`config.mk`:
```
export PLATFORM = asap7
export DESIGN_NAME = wash_seq
export DESIGN_NICKNAME = d
export VERILOG_FILES = /design/src/rtl/wash_pkg.sv /design/src/rtl/wash_seq_sec_tick.sv /design/src/rtl/wash_seq.sv
export SDC_FILE = /design/constraint.sdc
export NUM_CORES = 1
export LEC_CHECK = 0
export BUFFER_PORTS_ARGS = -buffer_cell BUFx2_ASAP7_75t_R
export CAP_MARGIN = 20
export CORE_ASPECT_RATIO = 0.6
export CORE_MARGIN = 3
export CORE_UTILIZATION = 52
export CORNER = WC
export DETAILED_ROUTE_END_ITERATION = 16
export PLACE_DENSITY = 0.86
export SYNTH_ARGS = -nofsm -noshare
export SYNTH_HDL_FRONTEND = slang
export SYNTH_SLANG_ARGS = --single-unit
```
`constraint.sdc`:
```
# times in ps, capacitances in fF
create_clock -name clk -period 1550 [get_ports clk]
set_input_delay 232.5 -clock clk [delete_from_list [all_inputs] [get_ports clk]]
set_output_delay 232.5 -clock clk [all_outputs]
set_load 2 [all_outputs]
```
`src/rtl/wash_pkg.sv`:
```
// Shared phase codes and status-LED bit positions for the wash sequencer.
package wash_pkg;

  // Phase codes; these values appear directly on the phase output.
  localparam logic [2:0] PH_IDLE  = 3'd0;
  localparam logic [2:0] PH_WASH  = 3'd1;
  localparam logic [2:0] PH_RINSE = 3'd2;
  localparam logic [2:0] PH_SPIN  = 3'd3;
  localparam logic [2:0] PH_PAUSE = 3'd4;
  localparam logic [2:0] PH_DONE  = 3'd5;

  // Status LED bit positions.
  localparam int LED_IDLE  = 0;
  localparam int LED_WASH  = 1;
  localparam int LED_RINSE = 2;
  localparam int LED_SPIN  = 3;
  localparam int LED_PAUSE = 4;
  localparam int LED_DONE  = 5;
  localparam int LED_FINE  = 6;
  localparam int LED_ERR   = 7;

  // One-hot phase indication for the low six LEDs.
  function automatic logic [7:0] led_onehot(input logic [2:0] ph);
    logic [7:0] l;
    l = 8'b0;
    case (ph)
      PH_IDLE:  l[LED_IDLE]  = 1'b1;
      PH_WASH:  l[LED_WASH]  = 1'b1;
      PH_RINSE: l[LED_RINSE] = 1'b1;
      PH_SPIN:  l[LED_SPIN]  = 1'b1;
      PH_PAUSE: l[LED_PAUSE] = 1'b1;
      PH_DONE:  l[LED_DONE]  = 1'b1;
      default:  l[LED_IDLE]  = 1'b1;
    endcase
    return l;
  endfunction

endpackage

```
`src/rtl/wash_seq_sec_tick.sv`:
```
// One-second tick divider. Counts 0..TICK_DIV-1 while enabled and flags the
// wrap cycle. A load port lets the sequencer restore a saved sub-second
// position after a pause, while the pause itself reuses the same divider.
module sec_tick #(
  parameter int TICK_DIV = 100000000,
  parameter int CW       = (TICK_DIV > 1) ? $clog2(TICK_DIV) : 1
) (
  input  logic          clk,
  input  logic          rst,
  input  logic          en,
  input  logic          clr,
  input  logic          load,
  input  logic [CW-1:0] load_val,
  output logic [CW-1:0] cnt,
  output logic          tick
);

  localparam logic [CW-1:0] LAST = CW'(TICK_DIV - 1);

  // Tick does not depend on clr/load so the FSM can use it to decide them.
  assign tick = en && (cnt == LAST);

  // Divider register: clear beats load beats count.
  always_ff @(posedge clk) begin
    if (rst || clr) begin
      cnt <= '0;
    end else if (load) begin
      cnt <= load_val;
    end else if (en) begin
      cnt <= tick ? '0 : cnt + 1'b1;
    end
  end

endmodule

```
`src/rtl/wash_seq.sv`:
```
// Wash-cycle sequencer: charges the balance on start, then runs
// WASH -> RINSE xN -> SPIN with per-second countdowns, pause/resume,
// abort and a one-shot fine for over-long pauses.
//
//   state | meaning
//   ------+---------------------------------------------------------
//   IDLE  | waiting for start_p; refuses start when balance too low
//   WASH  | wash countdown, length from the selected program
//   RINSE | rinse countdown, repeated per program rinse count
//   SPIN  | spin countdown, only when dry_en was latched
//   PAUSE | phase timer frozen; pause seconds counted toward fine
//   DONE  | one-cycle completion, then IDLE
module wash_seq
  import wash_pkg::*;
#(
  parameter int TICK_DIV  = 100000000,
  parameter int NMODES    = 4,
  parameter int TW        = 10,
  parameter int BW        = 12,
  parameter int RINSE_S   = 30,
  parameter int SPIN_S    = 60,
  parameter int DRY_PRICE = 5,
  parameter int PAUSE_MAX = 120,
  parameter int FINE      = 10,
  parameter int MW        = (NMODES > 1) ? $clog2(NMODES) : 1
) (
  input  logic                 clk,
  input  logic                 rst,
  input  logic                 start_p,
  input  logic                 pause_p,
  input  logic                 abort_p,
  input  logic [MW-1:0]        mode_sel,
  input  logic                 dry_en,
  input  logic signed [BW-1:0] bal_in,
  input  logic [NMODES*9-1:0]  mode_price,
  input  logic [NMODES*TW-1:0] mode_time,
  input  logic [NMODES*2-1:0]  mode_rinse,
  output logic                 busy,
  output logic [2:0]           phase,
  output logic [TW-1:0]        sec_left,
  output logic signed [BW-1:0] bal_out,
  output logic                 fine,
  output logic                 err_insuf,
  output logic                 done,
  output logic                 aborted,
  output logic [7:0]           st_light
);

  localparam int CW = (TICK_DIV > 1) ? $clog2(TICK_DIV) : 1;
  localparam int PW = (PAUSE_MAX > 0) ? $clog2(PAUSE_MAX + 1) : 1;
  localparam logic [PW-1:0] PMAX_C = PW'(PAUSE_MAX);

  logic [2:0]           state, state_n;
  logic [2:0]           saved_ph, saved_n;
  logic [1:0]           rinse_left, rinse_n, rinse_dec;
  logic                 dry_q, dry_n;
  logic [TW-1:0]        sec_n;
  logic signed [BW-1:0] bal_n;
  logic                 fine_n, err_n, done_n, abort_n, busy_n;
  logic [7:0]           light_n;
  logic [PW-1:0]        pause_cnt, pcnt_n;
  logic [CW-1:0]        saved_div, sdiv_n;

  logic                 div_en, div_clr, div_load, div_tick;
  logic [CW-1:0]        div_cnt;

  logic [8:0]           price_sel;
  logic [TW-1:0]        time_sel;
  logic [1:0]           rinse_sel;
  logic [BW-1:0]        cost;
  logic                 afford;
  logic [2:0]           follow;
  logic [TW-1:0]        follow_sec;

  assign phase = state;

  sec_tick #(
    .TICK_DIV (TICK_DIV),
    .CW       (CW)
  ) u_tick (
    .clk      (clk),
    .rst      (rst),
    .en       (div_en),
    .clr      (div_clr),
    .load     (div_load),
    .load_val (saved_div),
    .cnt      (div_cnt),
    .tick     (div_tick)
  );

  // Program lookup and affordability for the currently selected mode.
  always_comb begin
    price_sel = mode_price[9*int'(mode_sel) +: 9];
    time_sel  = mode_time[TW*int'(mode_sel) +: TW];
    rinse_sel = mode_rinse[2*int'(mode_sel) +: 2];
    cost      = BW'(price_sel) + (dry_en ? BW'(DRY_PRICE) : '0);
    afford    = (bal_in >= $signed(cost));
  end

  // Phase that follows the one currently ending, and its load value.
  always_comb begin
    rinse_dec  = rinse_left - 2'd1;
    follow     = PH_DONE;
    follow_sec = '0;
    if (state == PH_WASH) begin
      if (rinse_left != 2'd0) follow = PH_RINSE;
      else if (dry_q)         follow = PH_SPIN;
    end else if (state == PH_RINSE) begin
      if (rinse_dec != 2'd0)  follow = PH_RINSE;
      else if (dry_q)         follow = PH_SPIN;
    end
    case (follow)
      PH_RINSE: follow_sec = TW'(RINSE_S);
      PH_SPIN:  follow_sec = TW'(SPIN_S);
      default:  follow_sec = '0;
    endcase
  end

  // Next-state and next-output computation; abort > pause > tick.
  always_comb begin
    state_n  = state;
    saved_n  = saved_ph;
    rinse_n  = rinse_left;
    dry_n    = dry_q;
    sec_n    = sec_left;
    bal_n    = bal_out;
    fine_n   = fine;
    err_n    = err_insuf;
    abort_n  = 1'b0;
    pcnt_n   = pause_cnt;
    sdiv_n   = saved_div;
    div_en   = 1'b0;
    div_clr  = 1'b0;
    div_load = 1'b0;

    case (state)
      PH_IDLE: begin
        if (start_p) begin
          if (afford) begin
            bal_n   = bal_in - $signed(cost);
            err_n   = 1'b0;
            fine_n  = 1'b0;
            dry_n   = dry_en;
            rinse_n = rinse_sel;
            sec_n   = time_sel;
            state_n = PH_WASH;
            div_clr = 1'b1;
          end else begin
            err_n = 1'b1;
          end
        end
      end

      PH_WASH, PH_RINSE, PH_SPIN: begin
        if (abort_p) begin
          state_n = PH_IDLE;
          abort_n = 1'b1;
          sec_n   = '0;
          div_clr = 1'b1;
        end else if (pause_p) begin
          // Keep the sub-second position; the divider then times the pause.
          state_n = PH_PAUSE;
          saved_n = state;
          pcnt_n  = '0;
          sdiv_n  = div_cnt;
          div_clr = 1'b1;
        end else begin
          div_en = 1'b1;
          if (sec_left == '0 || (div_tick && sec_left == TW'(1))) begin
            state_n = follow;
            sec_n   = follow_sec;
            div_clr = 1'b1;
            if (state == PH_RINSE) rinse_n = rinse_dec;
          end else if (div_tick) begin
            sec_n = sec_left - TW'(1);
          end
        end
      end

      PH_PAUSE: begin
        if (abort_p) begin
          state_n = PH_IDLE;
          abort_n = 1'b1;
          sec_n   = '0;
          div_clr = 1'b1;
        end else if (pause_p) begin
          state_n  = saved_ph;
          div_load = 1'b1;
        end else begin
          div_en = 1'b1;
          if (div_tick && pause_cnt != PMAX_C) begin
            pcnt_n = pause_cnt + 1'b1;
            if (pcnt_n == PMAX_C && !fine) begin
              fine_n = 1'b1;
              bal_n  = bal_out - $signed(BW'(FINE));
            end
          end
        end
      end

      PH_DONE: begin
        state_n = PH_IDLE;
        abort_n = abort_p;
      end

      default: state_n = PH_IDLE;
    endcase

    done_n  = (state_n == PH_DONE);
    busy_n  = (state_n != PH_IDLE);
    light_n = led_onehot(state_n);
    light_n[LED_FINE] = fine_n;
    light_n[LED_ERR]  = err_n;
  end

  // State and output registers.
  always_ff @(posedge clk) begin
    if (rst) begin
      state      <= PH_IDLE;
      saved_ph   <= PH_IDLE;
      rinse_left <= '0;
      dry_q      <= 1'b0;
      sec_left   <= '0;
      bal_out    <= '0;
      fine       <= 1'b0;
      err_insuf  <= 1'b0;
      done       <= 1'b0;
      aborted    <= 1'b0;
      busy       <= 1'b0;
      st_light   <= 8'b0000_0001;
      pause_cnt  <= '0;
      saved_div  <= '0;
    end else begin
      state      <= state_n;
      saved_ph   <= saved_n;
      rinse_left <= rinse_n;
      dry_q      <= dry_n;
      sec_left   <= sec_n;
      bal_out    <= bal_n;
      fine       <= fine_n;
      err_insuf  <= err_n;
      done       <= done_n;
      aborted    <= abort_n;
      busy       <= busy_n;
      st_light   <= light_n;
      pause_cnt  <= pcnt_n;
      saved_div  <= sdiv_n;
    end
  end

endmodule

```
# ---- Word-level counts from Yosys, hierarchy flattened
# Cells that the tools add are included.
dict set report word_totals {
  regBits 105
  input_bits 104
  out_inout_bits 38
  elab_cells 161
}
dict set report classes {
  addsub 7
  multipliers 2
  magnitude_cmp 1
  n_eq_ne 30
  shifts 3
  n_mux 76
  n_bitwise 1
  n_reduce_logical 26
}
# cell n
set ops {}
lappend ops {{27-bit two-way mux} 3}
lappend ops {{12-bit two-way mux} 6}
lappend ops {{10-bit two-way mux} 7}
lappend ops {{40-bit by 7-bit variable part select with 10-bit output} 1}
lappend ops {{3-bit two-way mux} 13}
lappend ops {{36-bit by 7-bit variable part select with 9-bit output} 1}
lappend ops {{7-bit two-way mux} 5}
lappend ops {{10-bit case mux with 3 select lines} 1}
lappend ops {{27-bit by 1-bit adder with 27-bit output (second input constant)} 1}
lappend ops {{27-bit == test (second input constant)} 1}
lappend ops {{1-bit two-way mux} 27}
lappend ops {{2-bit inequality test (second input constant)} 12}
lappend ops {{12-bit case mux with 2 select lines} 1}
lappend ops {{3-bit by 2-bit == test with 1-bit output (second input constant)} 6}
lappend ops {{7-bit case mux with 2 select lines} 1}
lappend ops {{7-bit AND reduction} 2}
lappend ops {{3-bit == test (second input constant)} 4}
lappend ops {{12-bit by 11-bit >= comparator with 1-bit output} 1}
lappend ops {{2-bit two-way mux} 6}
lappend ops {{6-bit case mux with 2 select lines} 1}
lappend ops {{6-bit AND reduction} 2}
lappend ops {{2-bit nonzero test} 6}
lappend ops {{12-bit by 11-bit subtractor with 12-bit output} 1}
lappend ops {{12-bit by 5-bit subtractor with 12-bit output (second input constant)} 1}
lappend ops {{other kinds (28)} 36}

# ---- Longest topological paths before layout
# Gate-level depths: netlist (run 1).
dict set report logic_depth {
  depth_word 13
  depth_mapped 20
  mapped_depth_nobuf 16
}

# ---- Hierarchy
# From an unflattened synthesis (run 1), not the netlist that was laid out.
dict set report hier_totals {
  hier_cells 1025
  hier_area_um2 116.013
}
# mod n_inst cells_per_inst area_each_um2 seq_area_each_um2
set by_module_without_submodules {}
lappend by_module_without_submodules {wash_seq 1 784 88.224 21.870}
lappend by_module_without_submodules {sec_tick 1 241 27.789 7.873}

# ---- Worst setup path before layout (run 1)
# OpenSTA, ideal clock, no wires.
dict set report synth_timing {
  kind {input port to flip-flop}
  start {input mode_sel[1]}
  end {register sec_left[0]}
  setup_ps 26.9
  t_arrival_ps 976.8
  required_ps 1523.1
  slack_ps 546.3
  cell_stages 19
  n_path_buf 3
  cell_sequence {BUFx6f NAND2x1 OA211x2 NOR2x1 XNOR2x2 OR2x2 BUFx2 FAx1 INVx1 FAx1 NOR2x1 AO31x2 MAJx2 AO21x1 AO21x1 OAI21x1 AO221x1 OA211x2 BUFx6f}
}
dict set report synth_between {
  elab_chain_cells 6
  elab_cells_between_ends 11
  classes_between {add/sub (1); mul (2); order compare (1); eq/ne (1); shift (2); mux (3); reduce/logical (1)}
}
# element line
set synth_lines {}
lappend synth_lines {{from (decl)} wash_seq.sv:32} ;# input logic [MW-1:0] mode_sel,
lappend synth_lines {{4-bit by 2-bit multiplier with 6-bit output} wash_seq.sv:93} ;# price_sel = mode_price[9*int'(mode_sel) +: 9];
lappend synth_lines {{36-bit by 7-bit variable part select with 9-bit output} wash_seq.sv:93}
lappend synth_lines {{9-bit by 3-bit adder with 10-bit output} wash_seq.sv:96} ;# cost = BW'(price_sel) + (dry_en ? BW'(DRY_PRICE) : '0);
lappend synth_lines {{12-bit by 11-bit >= comparator with 1-bit output} wash_seq.sv:97} ;# afford = (bal_in >= $signed(cost));
lappend synth_lines {{2-bit inequality test (no source line)} --}
lappend synth_lines {{6-bit AND reduction (no source line)} --}
lappend synth_lines {{to (signal assigned)} wash_seq.sv:238} ;# sec_left <= sec_n;
lappend synth_lines {{to (decl)} wash_seq.sv:40} ;# output logic [TW-1:0] sec_left,
# Several ways; a longest one is shown, not always the timed one. The select of a mux whose other input is x is not followed.
# A chain may end at the register's enable or synchronous reset.

# ---- Worst setup path after layout (run 1)
dict set report layout_timing {
  start {input mode_sel[0]}
  end {register bal_out[6]}
}
dict set report layout_between {
  elab_chain_cells 7
  elab_cells_between_ends 10
  classes_between {add/sub (2); mul (1); order compare (1); eq/ne (1); shift (1); mux (3); reduce/logical (1)}
}
# element line
set layout_lines {}
lappend layout_lines {{4-bit by 2-bit multiplier with 6-bit output *} wash_seq.sv:93}
lappend layout_lines {{36-bit by 7-bit variable part select with 9-bit output *} wash_seq.sv:93}
lappend layout_lines {{9-bit by 3-bit adder with 10-bit output *} wash_seq.sv:96}
lappend layout_lines {{12-bit by 11-bit subtractor with 12-bit output} wash_seq.sv:140} ;# bal_n = bal_in - $signed(cost);
lappend layout_lines {{12-bit two-way mux} wash_seq.sv:139} ;# if (afford) begin
lappend layout_lines {{12-bit two-way mux} wash_seq.sv:138} ;# if (start_p) begin
lappend layout_lines {{12-bit case mux with 2 select lines} wash_seq.sv:136} ;# case (state)
lappend layout_lines {{to (signal assigned)} wash_seq.sv:239} ;# bal_out <= bal_n;
lappend layout_lines {{to (decl)} wash_seq.sv:41} ;# output logic signed [BW-1:0] bal_out,
# Mark *: on every way between the ends. The rest lies on a longest branch, timed or not. The select of a mux whose other input is x is not followed.

==> metrics.md, run 1 <==
| Metric | Value |
|---|---|
| ANT cells | 0 |
| Drt first pass iters | 4 |
| Relative slew slack | about a fifth |
| Final WL | 2860 µm |
| Num CTS Buffers | 9 |
| Outcome | complete, no violations |
| Worst Clk Skew | ~9.5 ps |
| Post-DP HPWL | roughly 2300 µm |
| Most common cell in the netlist | INVx1 |
| Hold Crit Class | reg2reg |
| Kind of critical path | in2reg |
| Via count | between 9000 and 10000 |
| Synth area leaders | DFFHQNx1 25%, OA211x2 7.5%, NAND2x1 6.8%, BUFx2 6.0%, AO21x1 5.1% |
| Pre-CTS WS | between 300 and 400 ps |
| Setup ws final | roughly 400 ps |
| # rows | 42 |
| # port buffers | between 100 and 150 |
| Crit end category | flop |
| Synth top cells by count | 115 x INVx1, 102 x DFFHQNx1, 96 x BUFx2 |
| Synth unique cells | ~40 |
| Clock tree from TritonCTS | built |
| Post-synth ARST share | 0% |
| Die area | approximately 450 µm² |
| Synth-to-layout area growth | 5.74% |
| Startpoint types | input pin |
| RSZ-0062 raised after global routing | no |
| Arr. time, crit path | between 1000 and 1500 ps |
| Avg WL per Cell | roughly 2.5 µm |
| Residual DRC | 0 |
| Pwr dens | 1280 mW/mm² |
| Share of cells above drive strength 1 | a little under 40% |
| Max-slew violations | 0 |
| Initial Utilization | a little over half |
| Worst Reg2Reg Path Length in Cells | 10 |
| Vias per inst | between 8 and 9 |
| RD Place Congestion | 0.563 |
| CTS Buffer Depth | 2 |
| Die Y-Extent | approximately 18 µm |
| Fmax | between 0.8 and 0.9 GHz |
| IO Count | around 140 |
| Ys flop type | DFFHQNx1 |
| Wire length on M2 | ~990 µm |
| Post-synthesis sequential area ratio | ~25% |
| Synthesized cell area | between 100 and 150 µm² |
| Post-cts resize count | 0 |
| Final ANT Viol Nets | 0 |
| H-tree levels | 3 |
| Final Instance Area | ~120 µm² |
| M3 WL | between 1000 and 1500 µm |
| Final number of setup-violating endpoints | 0 |
| Final critical-path required period | 1147 ps |
| Grt ovf | 0 |
| Hold buffers post-CTS | 0 |
| Max IR drop VDD | around 660 µV |
| Post-Synthesis Cells | between 1000 and 1500 |
| Global-route wire length before repair | between 4000 and 5000 µm |
| Largest area contributor in the netlist | DFFHQNx1 |
| Hold Crit Depth | 1 |
| Worst slew pin tran | 255 ps |
| Die width | approximately 25 µm |
| Fin crit share | between 70% and 80% |
| Mapped Nets | roughly 1100 |
| Core area | between 200 and 250 µm² |
| CTS root buf | BUFx4 |
| Vias in the first global route | 8320 |
| YS warnings | 1 |
| Placed Area | ~120 µm² |
| Area occupied by multi-input gates | 74.1 µm² |
| Fill count | between 1000 and 1500 |
| Clk sinks | 102 |
| Max Cap Viol | 0 |
| Clock Latency Late Sink | a little over 100 ps |
| Clock Pin Slew Worst Setup and Hold Paths | between 40 and 50 ps |
| Pin count of the biggest net entering global routing | between 40 and 50 |
| Total track usage | 7.30% |
| DR WL M4 | 453 µm |
| Data required time at the worst endpoint | approximately 1600 ps |
| Iteration-0 DRC Markers | roughly 330 |
| Setup tns final | 0 ps |
| Critical-path maximum fanout | 23 |
| Final Net Count | between 1000 and 1500 |
| Sequential cell area | between 20 and 30 µm² |
| Postcts setup bufs | 0 |
| Hold Vio Cnt, Final | 0 |
| Synthesized flop and latch total | around 100 |
| Leakage | around 1500 nW |
| Syn avg cell area | around 0.12 µm² |
| Area share of the largest cell type after synthesis | between 20% and 30% |
## power breakdown
group          leakage [nW]  switching [mW]  total [mW]  internal [mW]
Clock                  34.3          0.0220      0.0378         0.0158
Sequential              263         0.00224      0.0670         0.0645
Combinational          1210          0.0259      0.0544         0.0273
## path summary, 6_finish.rpt
check / startpoint / slack [ps] / endpoint
max: mode_sel[0] / 403 / bal_out[6]$_SDFFE_PP0P_
min: saved_div[8]$_SDFFE_PP0P_ / 86 / u_tick.cnt[8]$_SDFFE_PP0P_
max reg2reg: phase[2]$_SDFF_PP0_ / 626 / u_tick.cnt[18]$_SDFFE_PP0P_
min reg2reg: saved_div[8]$_SDFFE_PP0P_ / 86 / u_tick.cnt[8]$_SDFFE_PP0P_
## layer usage
layer / GRT usage [%] / vias to the layer above
M7: 0 / -
M6: 0 / 0
M5: 2.83 / 2
M4: 3.24 / 141
M3: 12.9 / 802
M2: 16.8 / 4886
M1: - / 3618
## critical path, stage by stage
cell     delay (ps)
BUFx2            62
INVx1           115
OA211x2         113
OR4x1           105
AO21x1           55
AND2x2           39
FAx1             65
NOR2x1           36
AO31x2           37
MAJx2            49
AO21x1           49
AOI21x1          43
OAI22x1          24
BUFx2            77
OA211x2          88
OA21x2           37
## final cells by class
type	instances	share of cell area, %
multi-input combinational	692	59.6
sequential	102	23.9
timing repair buffer	148	8.70
inverter	115	4.06
tap	84	1.97
clock buffer	12	1.21
clock inverter	4	0.528
## cells in the final DEF, fill, tap and decap left out, types with 3 or more instances in the layout
| cell type | Yosys | routed |
|---|---|---|
| AND2x2 | 57 | 57 |
| AND3x1 | 36 | 36 |
| AND4x1 | 16 | 16 |
| AND5x1 | 7 | 7 |
| AO211x2 | 4 | 4 |
| AO21x1 | 69 | 69 |
| AO221x1 | 7 | 7 |
| AO22x1 | 11 | 11 |
| AO32x1 | 11 | 11 |
| AOI211x1 | 8 | 8 |
| AOI21x1 | 14 | 14 |
| AOI221x1 | 3 | 3 |
| BUFx2 | 96 | 148 |
| BUFx4 | 0 | 9 |
| DFFHQNx1 | 102 | 102 |
| INVx1 | 115 | 114 |
| NAND2x1 | 91 | 91 |
| NAND3x1 | 3 | 3 |
| NOR2x1 | 35 | 35 |
| NOR3x1 | 5 | 5 |
| OA211x2 | 76 | 76 |
| OA21x2 | 31 | 31 |
| OA222x2 | 5 | 5 |
| OA22x2 | 4 | 4 |
| OA33x2 | 5 | 5 |
| OAI21x1 | 28 | 28 |
| OAI22x1 | 9 | 9 |
| OR2x2 | 27 | 27 |
| OR3x1 | 60 | 60 |
| OR4x1 | 12 | 12 |
| OR5x1 | 8 | 8 |
| XNOR2x2 | 36 | 36 |
## logic make-up (layout without fill, tap and decap cells)
kind of cell	count (synthesis)	after routing	share of synthesized area, %
AO/OA/AOI/OAI	291	291	29.2
XOR/XNOR	38	38	5.18
adder cells (fa/ha/maj)	4	4	0.571
buffers and inverters	225	279	11.7
flip-flops	102	102	25.3
AND/OR/NAND/NOR	359	359	28.0
## flip-flops by register name, indices dropped and copies added (netlist names), 3 cells and up
name and cells:
sec_left 10, st_light 8, pause_cnt 7, saved_ph 3, saved_div 27, phase 3
u_tick.cnt 27, bal_out 12
## stage by stage
stage / power [mW] / hold WS (ps) / utilization [%] / cells
after floorplan: 0.116 / 85.5 / - / 1019
after global placement: 0.123 / 88.0 / 55.7 / 1141
after detailed placement: 0.124 / 87.9 / 55.7 / 1141
after CTS: 0.159 / 84.7 / 56.7 / 1157
after global routing: 0.164 / 87.9 / 56.7 / 1157
final: 0.159 / 85.8 / 56.7 / 1157
Note: power is estimated with default switching activity, not from simulation.
==> run 2, diff against run 1 <==
clock period = 1170 ps   (was 1550 ps; I/O delays follow)
==> run 2 against run 1 <==
Clock power grew 37%. Register-to-register slack lost 390 ps. Die area unchanged. Critical path depth grew 1.
==> metrics.md, run 2 (synthesized netlist as in run 1, its figures left out) <==
| Metric | Value |
|---|---|
| Share of cells above drive strength 1 | 39.3% (+0.11 points) |
| Wire length on M2 | 1010 µm (+2.3%) |
| Die area | 448 µm² (unchanged) |
| RD Place Congestion | 0.566 (+0.53%) |
| Final Net Count | 1176 (+0.17%) |
| Postcts setup bufs | 0 (unchanged) |
| Pwr Total | 212 µW (+33%) |
| Max IR drop VDD | 680 µV (+2.4%) |
| Total track usage | 7.27% (-0.030 points) |
| Largest registers | saved_div (27), u_tick.cnt (27), bal_out (12) |
| Worst Clk Skew | 10.5 ps (+0.994 ps) |
| Via count | 9462 (+0.14%) |
| Final WL | 2830 µm (-1.1%) |
| Residual DRC | 0 (unchanged) |
| Die width | 25.4 µm (unchanged) |
| Hold Crit Class | reg2reg |
| Post-DP HPWL | 2250 µm (-1.6%) |
| Busiest grt layer | M2 |
| Leakage | 1510 nW (+0.30%) |
| Final number of setup-violating endpoints | 0 (unchanged) |
| Max Cap Viol | 0 (unchanged) |
| Arr. time, crit path | 1078 ps (-164 ps) |
| Startpoint types | input pin |
| Iteration-0 DRC Markers | 330 (+0.30%) |
| Initial Utilization | 53.6% (unchanged) |
| Kind of critical path | in2reg |
| Grt ovf | 0 (unchanged) |
| Pin count of the biggest net entering global routing | 49 (+6.5%) |
| IO Count | 142 (unchanged) |
| Final critical-path required period | around 1000 ps |
| Post-Place Cells | 1143 (+0.18%) |
| Setup tns final | 0 ps (unchanged) |
| Fin crit share | ~86% |
| Avg WL per Cell | 2.44 µm (-1.3%) |
| Clock tree from TritonCTS | built |
| Crit end category | flop |
| Setup ws final | 167 ps (-236 ps) |
| Final ANT Viol Nets | 0 (unchanged) |
| M3 WL | 1180 µm (-2.4%) |
| Non-filler cells, final | 1159 (+0.17%) |
| Clock Pin Slew Worst Setup and Hold Paths | 47 ps (+2 ps) |
| CTS root buf | BUFx4 |
| Num CTS Buffers | 9 (unchanged) |
| Max-slew violations | 0 (unchanged) |
| M2 Track Usage GR | 17.0% (+0.24 points) |
| Commonest non-fill, non-tap cell in the layout | BUFx2 |
| Global Route M4 Usage | 3.04% (-0.20 points) |
| H-tree levels | 3 (unchanged) |
| Outcome | complete, no violations |
| Pre-CTS WS | 71.5 ps (-234 ps) |
| # rows | 42 (unchanged) |
| Fmax | roughly 1.0 GHz |
| Pwr dens | 1710 mW/mm² (+33%) |
| DR WL M4 | 412 µm (-9.1%) |
| Drt first pass iters | 4 (unchanged) |
| Die Y-Extent | 17.6 µm (unchanged) |
| Critical path origin | mode_sel[0] |
| Hold_sp | saved_div[8]$_SDFFE_PP0P_ |
| Most frequent cells in the layout | 150 x BUFx2, 114 x INVx1, 102 x DFFHQNx1 |
| Hold Vio Cnt, Final | 0 (unchanged) |
| Clk sinks | 102 (unchanged) |
| Worst slew pin tran | 269 ps (+14.2 ps) |
| Vias per inst | 8.16 (about the same) |
| M3 Use GR | 12.6% (-0.22 points) |
| Critical-path maximum fanout | 23 (unchanged) |
| # port buffers | 141 (unchanged) |
| CTS Buffer Depth | 2 (unchanged) |
| Post-cts resize count | 0 (unchanged) |
| Vias in the first global route | 8334 (+0.17%) |
| Global-route wire length before repair | 4270 µm (+0.28%) |
| Hold WS | 89.1 ps (+3.39 ps) |
| Reg-to-reg startpoint | phase[2]$_SDFF_PP0_ |
| ANT cells | 0 (unchanged) |
| Hold buffers post-CTS | 0 (unchanged) |
| Data required time at the worst endpoint | 1245 ps (-401 ps) |
| Core area | 219 µm² (unchanged) |
| Relative slew slack | 15.9% (-4.4 points) |
| Synth-to-layout area growth | 5.78% (about the same) |
| Clock Latency Late Sink | 102 ps (about the same) |
| RSZ-0062 raised after global routing | no |
## run 2: cell count changes in the layout (fill, tap and decap cells not counted)
cell / previous run / this run
BUFx2: 148 / 150
BUFx10: 0 / 1
BUFx4f: 0 / 1
CKINVDCx6p67: 1 / 0
INVx3: 1 / 0
## run 2: cell type report
cell class,instances,area (µm²)
Tap cell,84,2.45
Inverter,115,5.04
Timing Repair Buffer,150,11.0
Multi-Input combinational cell,692,74.1
Clock buffer,14,1.82
Sequential cell,102,29.7
Fill cell,1077,94.9
Clock inverter,2,0.233
## run 2: critical path, cell delays in order
cell     delay, ps
BUFx2           62
INVx1           38
BUFx2           67
OA211x2         83
OR2x2           57
AO21x1          47
AND2x2          39
FAx1            64
NOR2x1          35
AO31x2          38
MAJx2           50
AO21x1          50
AOI21x1         42
OAI22x1         76
BUFx2           79
NAND2x1         28
AO32x1          38
## run 2: power by group
part | leakage (nW) | switching, mW | internal, mW | total (mW)
clock network | 37.0 | 0.0278 | 0.0239 | 0.0518
logic | 1210 | 0.0342 | 0.0362 | 0.0716
registers | 263 | 0.00290 | 0.0854 | 0.0886
## run 2: final timing paths
kind,endpoint,slack [ps],depth (start not counted)
max,bal_out[11]$_SDFFE_PP0P_,167,17
min,u_tick.cnt[8]$_SDFFE_PP0P_,89,1
max reg2reg,bal_out[7]$_SDFFE_PP0P_,240,14
min reg2reg,u_tick.cnt[8]$_SDFFE_PP0P_,89,1
## run 2: metal layers
layer,vias up,share of wire (%)
M2,4920,36
M6,0,0
M7,-,0
M4,163,15
M3,753,42
M5,4,7.7
M1,3622,-
## run 2: metrics by stage
stage	cell area, µm²	utilization (%)
after floorplan	118	-
after global placement	122	55.8
after detailed placement	122	55.8
after CTS	124	56.7
after global routing	124	56.7
final	124	56.7
